## config.mk

```make
export PLATFORM = ihp-sg13g2
export DESIGN_NAME = toggle_flip_flop_array
export DESIGN_NICKNAME = d
export VERILOG_FILES = /design/src/rtl/toggle_flip_flop_array_pkg.sv /design/src/rtl/toggle_flip_flop_array_channel.sv /design/src/rtl/toggle_flip_flop_array.sv
export SDC_FILE = /design/constraint.sdc
export NUM_CORES = 1
export LEC_CHECK = 0
export BUFFER_PORTS_ARGS = -buffer_cell sg13g2_buf_4
export CAP_MARGIN = 10
export CORE_AREA = 25 25 88 91
export CTS_CLUSTER_SIZE = 5
export DETAILED_ROUTE_END_ITERATION = 10
export DIE_AREA = 0 0 113 116
export GPL_TIMING_DRIVEN = 0
export PLACE_DENSITY = 0.78
export SLEW_MARGIN = 5
export SYNTH_ARGS = -nofsm -noshare
export SYNTH_HDL_FRONTEND = slang
export SYNTH_SLANG_ARGS = --single-unit
```

## constraint.sdc

```tcl
create_clock -name clock -period 0.85 [get_ports clock]
set_input_delay 0.085 -clock clock [delete_from_list [all_inputs] [get_ports clock]]
set_output_delay 0.085 -clock clock [all_outputs]
set_load 0.01 [all_outputs]
```

## src/rtl/toggle_flip_flop_array_pkg.sv

```systemverilog
// ---------------------------------------------------------------------------
// toggle_flip_flop_array_pkg : shared action encoding and priority resolver
// Revision: 1.0
// ---------------------------------------------------------------------------
`default_nettype none

package toggle_flip_flop_array_pkg;

  typedef enum logic [1:0] {
    HOLD   = 2'd0,
    TOGGLE = 2'd1,
    SET    = 2'd2,
    CLEAR  = 2'd3
  } channel_action_t;

  localparam int DEFAULT_COUNT_WIDTH = 16;

  // Clear dominates set, and either of them masks a toggle request.
  function automatic channel_action_t resolve_action(input logic clear,
                                                     input logic set,
                                                     input logic toggle);
    channel_action_t act;
    if (clear)       act = CLEAR;
    else if (set)    act = SET;
    else if (toggle) act = TOGGLE;
    else             act = HOLD;
    return act;
  endfunction

endpackage

`default_nettype wire

```

## src/rtl/toggle_flip_flop_array_channel.sv

```systemverilog
// ---------------------------------------------------------------------------
// toggle_flip_flop_array_channel : one toggle cell with set/clear and change flag
// Revision: 1.0   (TOGGLE_FLIP_FLOP_ARRAY_COUNTER_EN exposes the next change flag)
// ---------------------------------------------------------------------------
`default_nettype none

module toggle_flip_flop_array_channel
  import toggle_flip_flop_array_pkg::*;
#(
  parameter logic RESET_VALUE = 1'b0
) (
  input  logic clk_i,
  input  logic rst_ni,
  input  logic enable_i,
  input  logic toggle_i,
  input  logic set_i,
  input  logic clear_i,
`ifdef TOGGLE_FLIP_FLOP_ARRAY_COUNTER_EN
  output logic changed_next_o,
`endif
  output logic state_o,
  output logic changed_o
);

  logic state_q, state_d;
  logic changed_q, changed_d;

  always_comb begin
    state_d = state_q;
    if (enable_i) begin
      case (resolve_action(clear_i, set_i, toggle_i))
        CLEAR:   state_d = 1'b0;
        SET:     state_d = 1'b1;
        TOGGLE:  state_d = ~state_q;
        default: state_d = state_q;
      endcase
    end
    changed_d = state_d ^ state_q;
  end

  always_ff @(posedge clk_i or negedge rst_ni) begin
    if (!rst_ni) begin
      state_q   <= RESET_VALUE;
      changed_q <= 1'b0;
    end else begin
      state_q   <= state_d;
      changed_q <= changed_d;
    end
  end

  assign state_o   = state_q;
  assign changed_o = changed_q;
`ifdef TOGGLE_FLIP_FLOP_ARRAY_COUNTER_EN
  assign changed_next_o = changed_d;
`endif

endmodule

`default_nettype wire

```

## src/rtl/toggle_flip_flop_array.sv

```systemverilog
// ---------------------------------------------------------------------------
// toggle_flip_flop_array : WIDTH toggle cells, parity, optional change counter
// Revision: 1.0   (TOGGLE_FLIP_FLOP_ARRAY_COUNTER_EN adds toggle_count/count_clear)
// ---------------------------------------------------------------------------
`default_nettype none

module toggle_flip_flop_array
  import toggle_flip_flop_array_pkg::*;
#(
  parameter int               WIDTH       = 8,
  parameter logic [WIDTH-1:0] RESET_VALUE = '0
`ifdef TOGGLE_FLIP_FLOP_ARRAY_COUNTER_EN
  ,
  parameter int               COUNT_WIDTH = DEFAULT_COUNT_WIDTH
`endif
) (
  input  logic             clock,
  input  logic             resetn,
  input  logic             enable,
  input  logic [WIDTH-1:0] toggle,
  input  logic [WIDTH-1:0] set,
  input  logic [WIDTH-1:0] clear,
`ifdef TOGGLE_FLIP_FLOP_ARRAY_COUNTER_EN
  input  logic                   count_clear,
  output logic [COUNT_WIDTH-1:0] toggle_count,
`endif
  output logic [WIDTH-1:0] state,
  output logic [WIDTH-1:0] changed,
  output logic             parity
);

`ifdef TOGGLE_FLIP_FLOP_ARRAY_COUNTER_EN
  logic [WIDTH-1:0] changed_next;
`endif

  for (genvar i = 0; i < WIDTH; i++) begin : g_channel
    toggle_flip_flop_array_channel #(
      .RESET_VALUE (RESET_VALUE[i])
    ) u_channel (
      .clk_i          (clock),
      .rst_ni         (resetn),
      .enable_i       (enable),
      .toggle_i       (toggle[i]),
      .set_i          (set[i]),
      .clear_i        (clear[i]),
`ifdef TOGGLE_FLIP_FLOP_ARRAY_COUNTER_EN
      .changed_next_o (changed_next[i]),
`endif
      .state_o        (state[i]),
      .changed_o      (changed[i])
    );
  end

  assign parity = ^state;

`ifdef TOGGLE_FLIP_FLOP_ARRAY_COUNTER_EN
  logic [COUNT_WIDTH-1:0] count_q, count_d;

  // Clear is deliberately independent of enable so software can always zero it.
  always_comb begin
    count_d = count_q;
    if (count_clear)
      count_d = '0;
    else if ((|changed_next) && (count_q != {COUNT_WIDTH{1'b1}}))
      count_d = count_q + 1'b1;
  end

  always_ff @(posedge clock or negedge resetn) begin
    if (!resetn) count_q <= '0;
    else         count_q <= count_d;
  end

  assign toggle_count = count_q;
`endif

endmodule

`default_nettype wire
```

==> results of run 1 <==
-- layout by cell type, fill, tap and decap left out, types with 2 or more instances in the layout --
master,Yosys,routed
a22oi_1,8,8
dfrbpq_1,16,8
nor2b_1,22,22
buf_2,0,5
inv_1,9,9
nor2_1,2,2
buf_1,16,27
dfrbpq_2,0,8
nor3_1,14,14
a21o_1,7,7
xnor2_1,6,6
o21ai_1,8,8
buf_4,1,43
-- stage by stage --
| stage | hold slack (ns) | instances | instance area (sq um) | util |
|---|---|---|---|---|
| floorplan | 0.1820 | 115 | 1724 | - |
| global placement | 0.2923 | 157 | 2333 | 0.5819 |
| detailed placement | 0.2929 | 160 | 2355 | 0.5873 |
| CTS | 0.09865 | 173 | 2473 | 0.6167 |
| global route | 0.09708 | 173 | 2473 | 0.6167 |
| finish | 0.1051 | 173 | 2473 | 0.6167 |
-- layer usage --
layer | share of wire | GRT usage | vias up
Metal3 | 0.41 | 0.06439 | 19
Metal5 | 0 | 0 | -
Metal4 | 0.021 | 0.001406 | 0
Metal2 | 0.57 | 0.1167 | 394
Metal1 | - | - | 502
-- power groups by stage --
stage / sequential [mW] / clock [mW] / combinational [mW]
2_1_floorplan: 1.14 / 0 / 0.232
3_3_place_gp: 1.15 / 0 / 0.486
3_5_place_dp: 1.15 / 0 / 0.499
4_1_cts: 1.13 / 0.278 / 0.547
5_1_grt: 1.13 / 0.309 / 0.589
6_report: 1.13 / 0.270 / 0.535
-- cells by family (layout without fill, tap and decap cells) --
family / after synthesis / in the layout / share of synthesized area
simple gates: 41 / 41 / 0.2158
xor+xnor: 7 / 7 / 0.05896
flops: 16 / 16 / 0.4548
buf+inv: 27 / 85 / 0.1179
compound gates: 24 / 24 / 0.1525
-- sequential cells by signal (all words and copies together) (netlist names) --
| signal | cells |
|---|---|
| g_channel.u_channel.state_o | 8 |
| g_channel.u_channel.changed_o | 8 |
-- worst min-delay path, cell delays in order --
cell	delay [ns]
buf_8	0.07
o21ai_1	0.04
a22oi_1	0.06
-- final cells by class --
class | instances | area share
buffer | 18 | 0.06236
clock buffer | 5 | 0.01834
inverter | 9 | 0.01981
multi-input combinational | 72 | 0.2979
sequential | 16 | 0.3228
timing repair buffer | 53 | 0.2788
-- worst min path at each step --
stage,start,end,depth (start not counted)
2_1_floorplan,resetn,g_channel[0].u_channel.changed_o,0
3_3_place_gp,enable,g_channel[7].u_channel.state_o,3
3_5_place_dp,enable,g_channel[3].u_channel.state_o,3
4_1_cts,enable,g_channel[0].u_channel.state_o,3
5_1_grt,enable,g_channel[0].u_channel.state_o,3
6_report,enable,g_channel[0].u_channel.state_o,3
-- repair_timing --
action                     CTS  global route
setup buffers                8             0
gates resized for setup      8             0
setup endpoints to repair    1             1
pin swaps                    3             1
==> summary.txt, run 1 <==
Drt
  • DRT iter0 DRCs: 56
  • Post-Route WL: ~4000 um
  • Post-DR wirelength/cell: about 23 um
  • Metal4 WL: 86 um
  • Metal2 WL: between 2000 and 2500 um
  • Vias per cell: approximately 5.3
  • Antenna Nets Post-Route: 0
  • DRC: 0
  • Drt pass-1 iters: 4
  • Metal3 wire len: roughly 1700 um
  • Via Count: 915

GRT
  • Largest net degree at the start of global routing: 9
  • First-pass GRT wire length: between 6000 and 7000 um
  • Global route overflow: 0
  • Vias in the first global route: 948
  • Tot GR Track Use: 0.04431
  • Antenna violations before repair: 0

Placement
  • Placement Setup Slack: 0.03324 ns
  • HPWL after detailed placement: between 3000 and 4000 um
  • Port Buffer Count: between 40 and 50
  • Gpl congestion: 0.5266

Power
  • Internal power: 1.536 mW
  • Worst IR Drop VDD: 0.006932 V
  • Leakage power: 115.5 nW
  • Clock group share of total power: 0.140
  • Cell Pwr Density: just under 800 mW/mm^2
  • Sw Ratio: 0.2051
  • Seq pwr share: 0.583
  • Switching Power: between 300 and 400 uW
  • Tot Pwr: approximately 1.9 mW
  • Comb pwr share: 0.277

Die
  • DIE HEIGHT: roughly 120 um
  • Die area: 0.01311 sq mm
  • Die Wd: roughly 110 um
  • I/O pin count: 44
  • Tap cell count: 0
  • Row count: 17
  • Starting Density: 0.4299
  • Core area: about 0.0040 sq mm

Setup path
  • Slowest-stage cell, CP: dfrbpq_2
  • CP startpoint: g_channel[0].u_channel.state_o
  • Sequence of cells on the critical path: xor2_1, xnor2_1, xnor2_1, buf_4
  • Worst R2R Start: g_channel[1].u_channel.state_o
  • Maximum fanout along the worst path: 2
  • CP Class: reg -> out
  • End of the critical path: parity
  • CP startpoint kind: flip-flop
  • CP arrival: around 0.83 ns
  • CP Data Required Time: 0.76 ns
  • Slack of the worst reg-to-reg path: around 0.17 ns
  • Max incr delay on CP: around 0.20 ns
  • Cell count along the critical path: 4
  • Worst path top cell family by delay: XOR/XNOR gates
  • Most used cell, CP: xnor2_1
  • Worst R2R End: g_channel[1].u_channel.changed_o
  • Setup crit end kind: primary output
  • CP Buf/Inv Count: 1
  • Reg2Reg Depth: 4

Clock tree
  • # hold bufs at CTS: 0
  • CTS tree: built
  • Clock latency on the worst-skew pair: 0.18 ns
  • H-tree Lvls: 2
  • Clock Sinks: 16
  • Clock transition at path regs: approximately 0.050 ns
  • TritonCTS Buffers: 5
  • Root buf cell: buf_2
  • Clk buf depth: 2

Synth
  • Mapped cell area: 0.001724 sq mm
  • Top cell type's share of synthesized area: 0.4548
  • Syn avg cell area: between 10 and 15 sq um
  • Post-synth top cells: 22 x nor2b_1, 16 x buf_1, 16 x dfrbpq_1, 14 x nor3_1, 9 x inv_1
  • Register area share after synthesis: 0.4548
  • Synth top area cells: dfrbpq_1 45%, nor2b_1 12%, nor3_1 7.4%
  • Flops & latches, synth: 16
  • Yosys warns: 1
  • Most frequent cell after synthesis: nor2b_1
  • Area leader, netlist: dfrbpq_1
  • Syn nets: between 100 and 150
  • Dominant synthesized flop cell: dfrbpq_1
  • Gate count after technology mapping: around 120
  • Synth unique cells: 17

STA
  • Final hold vios: 0
  • Pins over their fanout limit: 0
  • Fmax: about 1.1 GHz
  • Final setup viols: 1
  • Fin. max-slew vios: 0
  • Fin Setup TNS: -0.06001 ns
  • Clock Skew: 0.0001325 ns
  • Final worst slack: -0.06001 ns
  • Unrepaired setup endpoints after global routing: true
  • Worst slew pin tran: 0.2336 ns
  • Final Cycle Share: 1.071
  • Slew margin rel.: 0.9068
  • Min Tclk post-route: about 0.9 ns

Final layout
  • Diode count: 0
  • Fraction of layout cells with a size suffix above 1: 0.3295
  • Multi-input logic area: around 740 sq um
  • Filler Cell Count: 215
  • Reg area: about 800 sq um
  • Final #Nets: 202
  • Layout area overhead: 43.47%

Hold path
  • Hold/Removal Path Class: in -> reg

Flow run
  • Max-cap violations: 0

Outcome
  • Failing checks: setup timing
  • Outcome: complete, but fails checks
(Power assumes the default switching activity.)
==> run 2: changes to the inputs <==
==> constraint.sdc (replaced) <==
create_clock -name clock -period 0.85 [get_ports clock]
set_input_delay 0.17 -clock clock [delete_from_list [all_inputs] [get_ports clock]]
set_output_delay 0.17 -clock clock [all_outputs]
set_load 0.01 [all_outputs]
==> run 2 against run 1 <==
Compared with the run above: the flow still finishes with violations (setup timing); critical path depth is the same; sequential power is essentially flat; largest cell class unchanged; non-clock buffer count is the same; combinational power grew 5.8%; wire length grew 1.8%.
==> summary.txt, run 2 (same netlist as run 1, synthesis figures left out) <==
Die
  • Die area: 0.01311 sq mm (unchanged)
  • Row count: 17 (unchanged)
  • Die Wd: 113 um (unchanged)
  • Tap cell count: 0 (unchanged)
  • Core area: 0.004010 sq mm (unchanged)
  • DIE HEIGHT: 116 um (unchanged)
  • Starting Density: 0.4299 (unchanged)
  • I/O pin count: 44 (unchanged)

Drt
  • Post-Route WL: 4114 um (+1.8%)
  • Via Count: 926 (+1.2%)
  • Drt pass-1 iters: 4 (unchanged)
  • Post-DR wirelength/cell: 23.78 um (+1.8%)
  • DRC: 0 (unchanged)
  • Vias per cell: 5.353 (+1.2%)
  • Antenna Nets Post-Route: 0 (unchanged)
  • DRT iter0 DRCs: 62 (+11%)

Outcome
  • Outcome: complete, but fails checks
  • Failing checks: setup timing

Placement
  • Port Buffer Count: 42 (unchanged)
  • HPWL after detailed placement: 3249 um (unchanged)
  • Placed insts: 160 (unchanged)
  • Gpl congestion: 0.5266 (unchanged)

Hold path
  • Hold/Removal Path Class: in -> reg
  • Hold Startpoint: enable

Setup path
  • Setup crit end kind: primary output
  • Max incr delay on CP: 0.21 ns (about the same)
  • Worst path top cell family by delay: XOR/XNOR gates
  • Slowest-stage cell, CP: dfrbpq_2
  • Worst R2R Start: g_channel[1].u_channel.state_o
  • CP arrival: 0.84 ns (about the same)
  • Most used cell, CP: xnor2_1
  • CP Buf/Inv Count: 1 (unchanged)
  • CP Data Required Time: 0.68 ns (-0.08 ns)
  • Sequence of cells on the critical path: xnor2_1, xnor2_1, xnor2_1, buf_4
  • Maximum fanout along the worst path: 2 (unchanged)
  • CP startpoint kind: flip-flop
  • CP startpoint: g_channel[5].u_channel.state_o
  • CP Class: reg -> out

Power
  • Worst IR Drop VDD: 0.006569 V (-5.2%)
  • Sw Ratio: 0.2047 (-0.0004516)
  • Leakage power: 114.3 nW (-1.0%)
  • Cell Pwr Density: 778.8 mW/mm^2 (-0.34%)
  • Comb pwr share: 0.288 (+0.011)
  • Seq pwr share: 0.575 (-0.008)
  • Internal power: 1.566 mW (+1.9%)
  • Clock group share of total power: 0.138 (-0.002)
  • Switching Power: 402.9 uW (+1.6%)

STA
  • Final Cycle Share: 1.185 (+0.1142)
  • Clock Skew: 0.0001379 ns (+0.000005440 ns)
  • Slew margin rel.: 0.9068 (about the same)
  • Final hold vios: 0 (unchanged)
  • Unrepaired setup endpoints after global routing: true
  • Final worst slack: -0.1570 ns (-0.09703 ns)
  • Fmax: 0.9930 GHz (-9.6%)
  • Final setup viols: 1 (unchanged)
  • Final hold slack: 0.1887 ns (+0.08361 ns)
  • Fin. max-slew vios: 0 (unchanged)
  • Min Tclk post-route: 1.007 ns (+0.09703 ns)
  • Pins over their fanout limit: 0 (unchanged)
  • Worst slew pin tran: 0.2338 ns (+0.0001173 ns)

Clock tree
  • # hold bufs at CTS: 0 (unchanged)
  • Clock latency on the worst-skew pair: 0.18 ns (about the same)
  • Clock Sinks: 16 (unchanged)
  • CTS tree: built
  • Root buf cell: buf_2
  • Clk buf depth: 2 (unchanged)
  • TritonCTS Buffers: 5 (unchanged)
  • Clock transition at path regs: 0.05 ns (about the same)
  • H-tree Lvls: 2 (unchanged)

Final layout
  • Commonest non-fill, non-tap cells in the layout: 43 x buf_4, 22 x nor2b_1, 21 x buf_1
  • Finished Layout Cells: 173 (unchanged)
  • Layout area overhead: 46.63%
  • Most common cell after layout, fill and taps aside: buf_4
  • Diode count: 0 (unchanged)
  • Fraction of layout cells with a size suffix above 1: 0.3642 (+0.03468)
  • Final #Nets: 202 (unchanged)

GRT
  • Global route overflow: 0 (unchanged)
  • First-pass GRT wire length: 6184 um (unchanged)
  • Metal3 usage: 0.06439 (unchanged)
  • Tot GR Track Use: 0.04431 (unchanged)
  • Vias in the first global route: 948 (unchanged)
  • Largest net degree at the start of global routing: 9 (unchanged)
  • Global route hottest layer: Metal2
  • Global-route track usage on Metal2: 0.1167 (unchanged)
  • GR Util Metal4: 0.001406 (unchanged)
  • Antenna violations before repair: 0 (unchanged)

Flow run
  • Max-cap violations: 0 (unchanged)
[run 2: cell count changes in the layout (fill, tap and decap cells not counted)]
cell,delta
buf_8,+3
buf_2,+3
buf_1,-6
[run 2: layout make-up]
class	count	area (sq um)
sequential	16	798.3
multi-input combinational	72	736.6
buffer	18	154.2
fill	209	1482
clock buffer	5	45.36
timing repair buffer	53	743.9
inverter	9	48.99
[run 2: layer usage]
| metal | up-vias | routed length (um) |
|---|---|---|
| Metal1 | 502 | - |
| Metal2 | 400 | 2283 |
| Metal3 | 24 | 1655 |
| Metal4 | 0 | 175 |
| Metal5 | - | 0 |
[run 2: repair_timing]
item	in CTS	in global routing
pin swaps	3	1
hold endpoints to repair	0	0
gates resized for setup	8	9
setup endpoints to repair	1	9
setup buffers	8	0
[run 2: worst paths after layout]
path | end | slack, ns | depth (start not counted)
min reg2reg | g_channel[2].u_channel.state_o | 0.39 | 3
max | parity | -0.16 | 4
max reg2reg | g_channel[1].u_channel.changed_o | 0.21 | 4
min in group asynchronous | g_channel[0].u_channel.state_o | 0.41 | 2
min | g_channel[0].u_channel.state_o | 0.19 | 3
max in group asynchronous | g_channel[4].u_channel.changed_o | 0.39 | 2
[run 2: stage by stage]
stage	TNS, ns	setup slack [ns]	total power, mW	utilization	cell area, sq um
CTS	-0.1621	-0.1621	1.951	0.6167	2473
floorplan	0	0.1016	1.373	-	1724
global route	-0.3057	-0.2186	2.063	0.6303	2527
global placement	-0.03761	-0.03761	1.634	0.5819	2333
finish	-0.1570	-0.1570	1.969	0.6303	2527
detailed placement	-0.05176	-0.05176	1.651	0.5873	2355
[run 2: worst register-to-register path, delay by kind of cell, from the launching register on]
| family | cells | stage delay [ns] |
|---|---|---|
| buffers and inverters | 2 | 0.14 |
| AOI/OAI and AO/OA | 1 | 0.14 |
| and+or+nand+nor | 1 | 0.05 |
| DFF | 1 | 0.19 |
[run 2: power groups by stage]
stage	registers (mW)	logic [mW]	clock network, mW
5_1_grt	1.14	0.619	0.309
4_1_cts	1.13	0.547	0.278
3_3_place_gp	1.15	0.486	0
6_report	1.13	0.566	0.271
3_5_place_dp	1.15	0.499	0
2_1_floorplan	1.14	0.232	0
==> run 3: changes to the inputs <==
--- a/config.mk
+++ b/config.mk
@@ -8,6 +8,7 @@
 export BUFFER_PORTS_ARGS = -buffer_cell sg13g2_buf_4
 export CAP_MARGIN = 10
 export CORE_AREA = 25 25 88 91
+export CTS_BUF_LIST = sg13g2_buf_4 sg13g2_buf_8 sg13g2_buf_16
 export CTS_CLUSTER_SIZE = 5
 export DETAILED_ROUTE_END_ITERATION = 10
 export DIE_AREA = 0 0 113 116
==> constraint.sdc (replaced) <==
create_clock -name clock -period 0.85 [get_ports clock]
set_input_delay 0.1275 -clock clock [delete_from_list [all_inputs] [get_ports clock]]
set_output_delay 0.1275 -clock clock [all_outputs]
set_load 0.01 [all_outputs]
==> run 3 against run 2 <==
Compared with the run above: clock power is 38% higher; global-route usage hardly changed; via count is 2.3% lower; critical path depth stayed put; largest power group unchanged; critical path type unchanged; non-clock buffer count stayed put; the run still ends with setup timing unresolved; clock skew hardly changed; wire length is 2.0% lower; combinational power is 5.5% lower; worst setup slack better by 0.061 ns; total power is 3.7% higher.
==> summary.txt, run 3 (same netlist as run 1, synthesis figures left out) <==
Setup path
  • Maximum fanout along the worst path: 2 (unchanged)
  • CP Data Required Time: 0.72 ns (+0.04 ns)
  • CP Class: reg -> out
  • CP startpoint kind: flip-flop
  • Setup crit end kind: primary output
  • CP startpoint: g_channel[0].u_channel.state_o
  • Worst R2R Start: g_channel[1].u_channel.state_o
  • CP arrival: 0.82 ns (-0.02 ns)

Power
  • Seq pwr share: 0.554 (-0.021)
  • Worst IR Drop VDD: 0.007558 V (+15%)
  • Clock group share of total power: 0.184 (+0.046)
  • Sw Ratio: 0.1975 (-0.007151)
  • Switching Power: 403.3 uW (about the same)
  • Leakage power: 114.7 nW (+0.35%)
  • Cell Pwr Density: 816.6 mW/mm^2 (+4.9%)
  • Comb pwr share: 0.262 (-0.026)
  • Internal power: 1.638 mW (+4.7%)

Outcome
  • Failing checks: setup timing
  • Outcome: complete, but fails checks

Clock tree
  • Root buf cell: buf_4
  • TritonCTS Buffers: 5 (unchanged)
  • Clock latency on the worst-skew pair: 0.18 ns (about the same)
  • CTS tree: built
  • Clock transition at path regs: 0.04 ns (about the same)
  • Clock Sinks: 16 (unchanged)
  • Clk buf depth: 2 (unchanged)
  • H-tree Lvls: 2 (unchanged)

GRT
  • Global route overflow: 0 (unchanged)
  • Antenna violations before repair: 0 (unchanged)
  • Vias in the first global route: 943 (-0.53%)
  • Largest net degree at the start of global routing: 9 (unchanged)
  • First-pass GRT wire length: 6192 um (+0.13%)
  • Tot GR Track Use: 0.04446 (+0.0001566)

STA
  • Fmax: 1.057 GHz (+6.5%)
  • Final hold vios: 0 (unchanged)
  • Min Tclk post-route: 0.9460 ns (-0.06103 ns)
  • Final worst slack: -0.09601 ns (+0.06103 ns)
  • Pins over their fanout limit: 0 (unchanged)
  • Worst slew pin tran: 0.2317 ns (-0.002017 ns)
  • Unrepaired setup endpoints after global routing: true
  • Final Cycle Share: 1.113 (-0.07180)
  • Fin. max-slew vios: 0 (unchanged)
  • Clock Skew: 0.0001506 ns (+0.00001264 ns)
  • Final hold slack: 0.1520 ns (-0.03678 ns)
  • Slew margin rel.: 0.9076 (about the same)
  • Final setup viols: 1 (unchanged)

Placement
  • HPWL after detailed placement: 3249 um (unchanged)
  • Port Buffer Count: 42 (unchanged)
  • Placed cell areas: 0.002355 sq mm (unchanged)
  • Gpl congestion: 0.5266 (unchanged)
  • Placed insts: 160 (unchanged)

Final layout
  • Fraction of layout cells with a size suffix above 1: 0.3295 (-0.03468)
  • Commonest non-fill, non-tap cells in the layout: 48 x buf_4, 27 x buf_1, 22 x nor2b_1
  • Finished Layout Cells: 173 (unchanged)
  • Final #Nets: 202 (unchanged)
  • Layout area overhead: 45.05%
  • Most common cell after layout, fill and taps aside: buf_4
  • Fin area: 0.002500 sq mm (-1.1%)
  • Diode count: 0 (unchanged)

Drt
  • Post-DR wirelength/cell: 23.31 um (-2.0%)
  • Antenna Nets Post-Route: 0 (unchanged)
  • Vias per cell: 5.231 (-2.3%)
  • Drt pass-1 iters: 4 (unchanged)
  • Post-Route WL: 4032 um (-2.0%)
  • DRC: 0 (unchanged)
  • DRT iter0 DRCs: 42 (-32%)
  • Via Count: 905 (-2.3%)

Hold path
  • Hold/Removal Path Class: in -> reg
  • Hold Startpoint: enable

Die
  • Tap cell count: 0 (unchanged)
  • Core area: 0.004010 sq mm (unchanged)
  • Die area: 0.01311 sq mm (unchanged)
  • Starting Density: 0.4299 (unchanged)
  • DIE HEIGHT: 116 um (unchanged)
  • I/O pin count: 44 (unchanged)
  • Die Wd: 113 um (unchanged)
  • Row count: 17 (unchanged)

Flow run
  • Max-cap violations: 0 (unchanged)
[run 3: cell types whose count changed in the layout (fill, tap and decap cells not counted)]
| cell | previous run | this run |
|---|---|---|
| buf_4 | 43 | 48 |
| buf_1 | 21 | 27 |
| buf_8 | 4 | 1 |
| buf_2 | 8 | 0 |
[run 3: final timing paths]
kind                                                          to  slack (ns)  cells after the start
max in group asynchronous       g_channel[4].u_channel.changed_o        0.44                      2
worst max-delay path                                      parity        -0.1                      4
worst max register to register  g_channel[1].u_channel.changed_o        0.17                      4
worst min register to register    g_channel[2].u_channel.state_o        0.42                      3
min in group asynchronous         g_channel[0].u_channel.state_o        0.37                      2
worst min-delay path              g_channel[3].u_channel.state_o        0.15                      3
[run 3: layout make-up]
cell class | count | area [sq um]
flip-flops and latches | 16 | 798.3
inverters | 9 | 48.99
clock buffers | 5 | 72.58
plain buffers | 18 | 154.2
multi-input cells | 72 | 736.6
fillers | 213 | 1510
repair buffers | 53 | 689.5
[run 3: worst max-delay path, stage by stage, from the launching register on]
cell and delay, ns:
dfrbpq_2 0.19, xor2_1 0.11, xnor2_1 0.11, xnor2_1 0.11, buf_4 0.12
[run 3: power groups by stage]
| stage | clock, mW | combinational, mW | sequential, mW |
|---|---|---|---|
| 6_report | 0.375 | 0.535 | 1.13 |
| 5_1_grt | 0.419 | 0.590 | 1.14 |
| 4_1_cts | 0.385 | 0.547 | 1.13 |
| 3_5_place_dp | 0 | 0.499 | 1.15 |
| 3_3_place_gp | 0 | 0.486 | 1.15 |
| 2_1_floorplan | 0 | 0.232 | 1.14 |
[run 3: what timing repair did]
item | 4_1_cts | 5_1_grt
setup endpoints to repair | 1 | 1
setup buffers | 8 | 0
pin swaps | 3 | 1
hold buffers | 0 | 0
resized for setup | 8 | 0
cloned | 0 | 0
[run 3: through the flow]
step	utilization	TNS, ns	power [mW]	setup slack, ns
6_report	0.6235	-0.09601	2.042	-0.09601
5_1_grt	0.6235	-0.1573	2.144	-0.1573
4_1_cts	0.6235	-0.1099	2.062	-0.1099
3_5_place_dp	0.5873	-0.009265	1.651	-0.009265
3_3_place_gp	0.5819	0	1.634	0.004886
2_1_floorplan	-	0	1.373	0.1441
[run 3: routing by layer]
metal / routed length (um) / track usage / vias to the layer above
Metal1: - / - / 505
Metal2: 2325 / 0.1188 / 388
Metal3: 1659 / 0.06439 / 12
Metal4: 48 / 0 / 0
Metal5: 0 / 0 / -
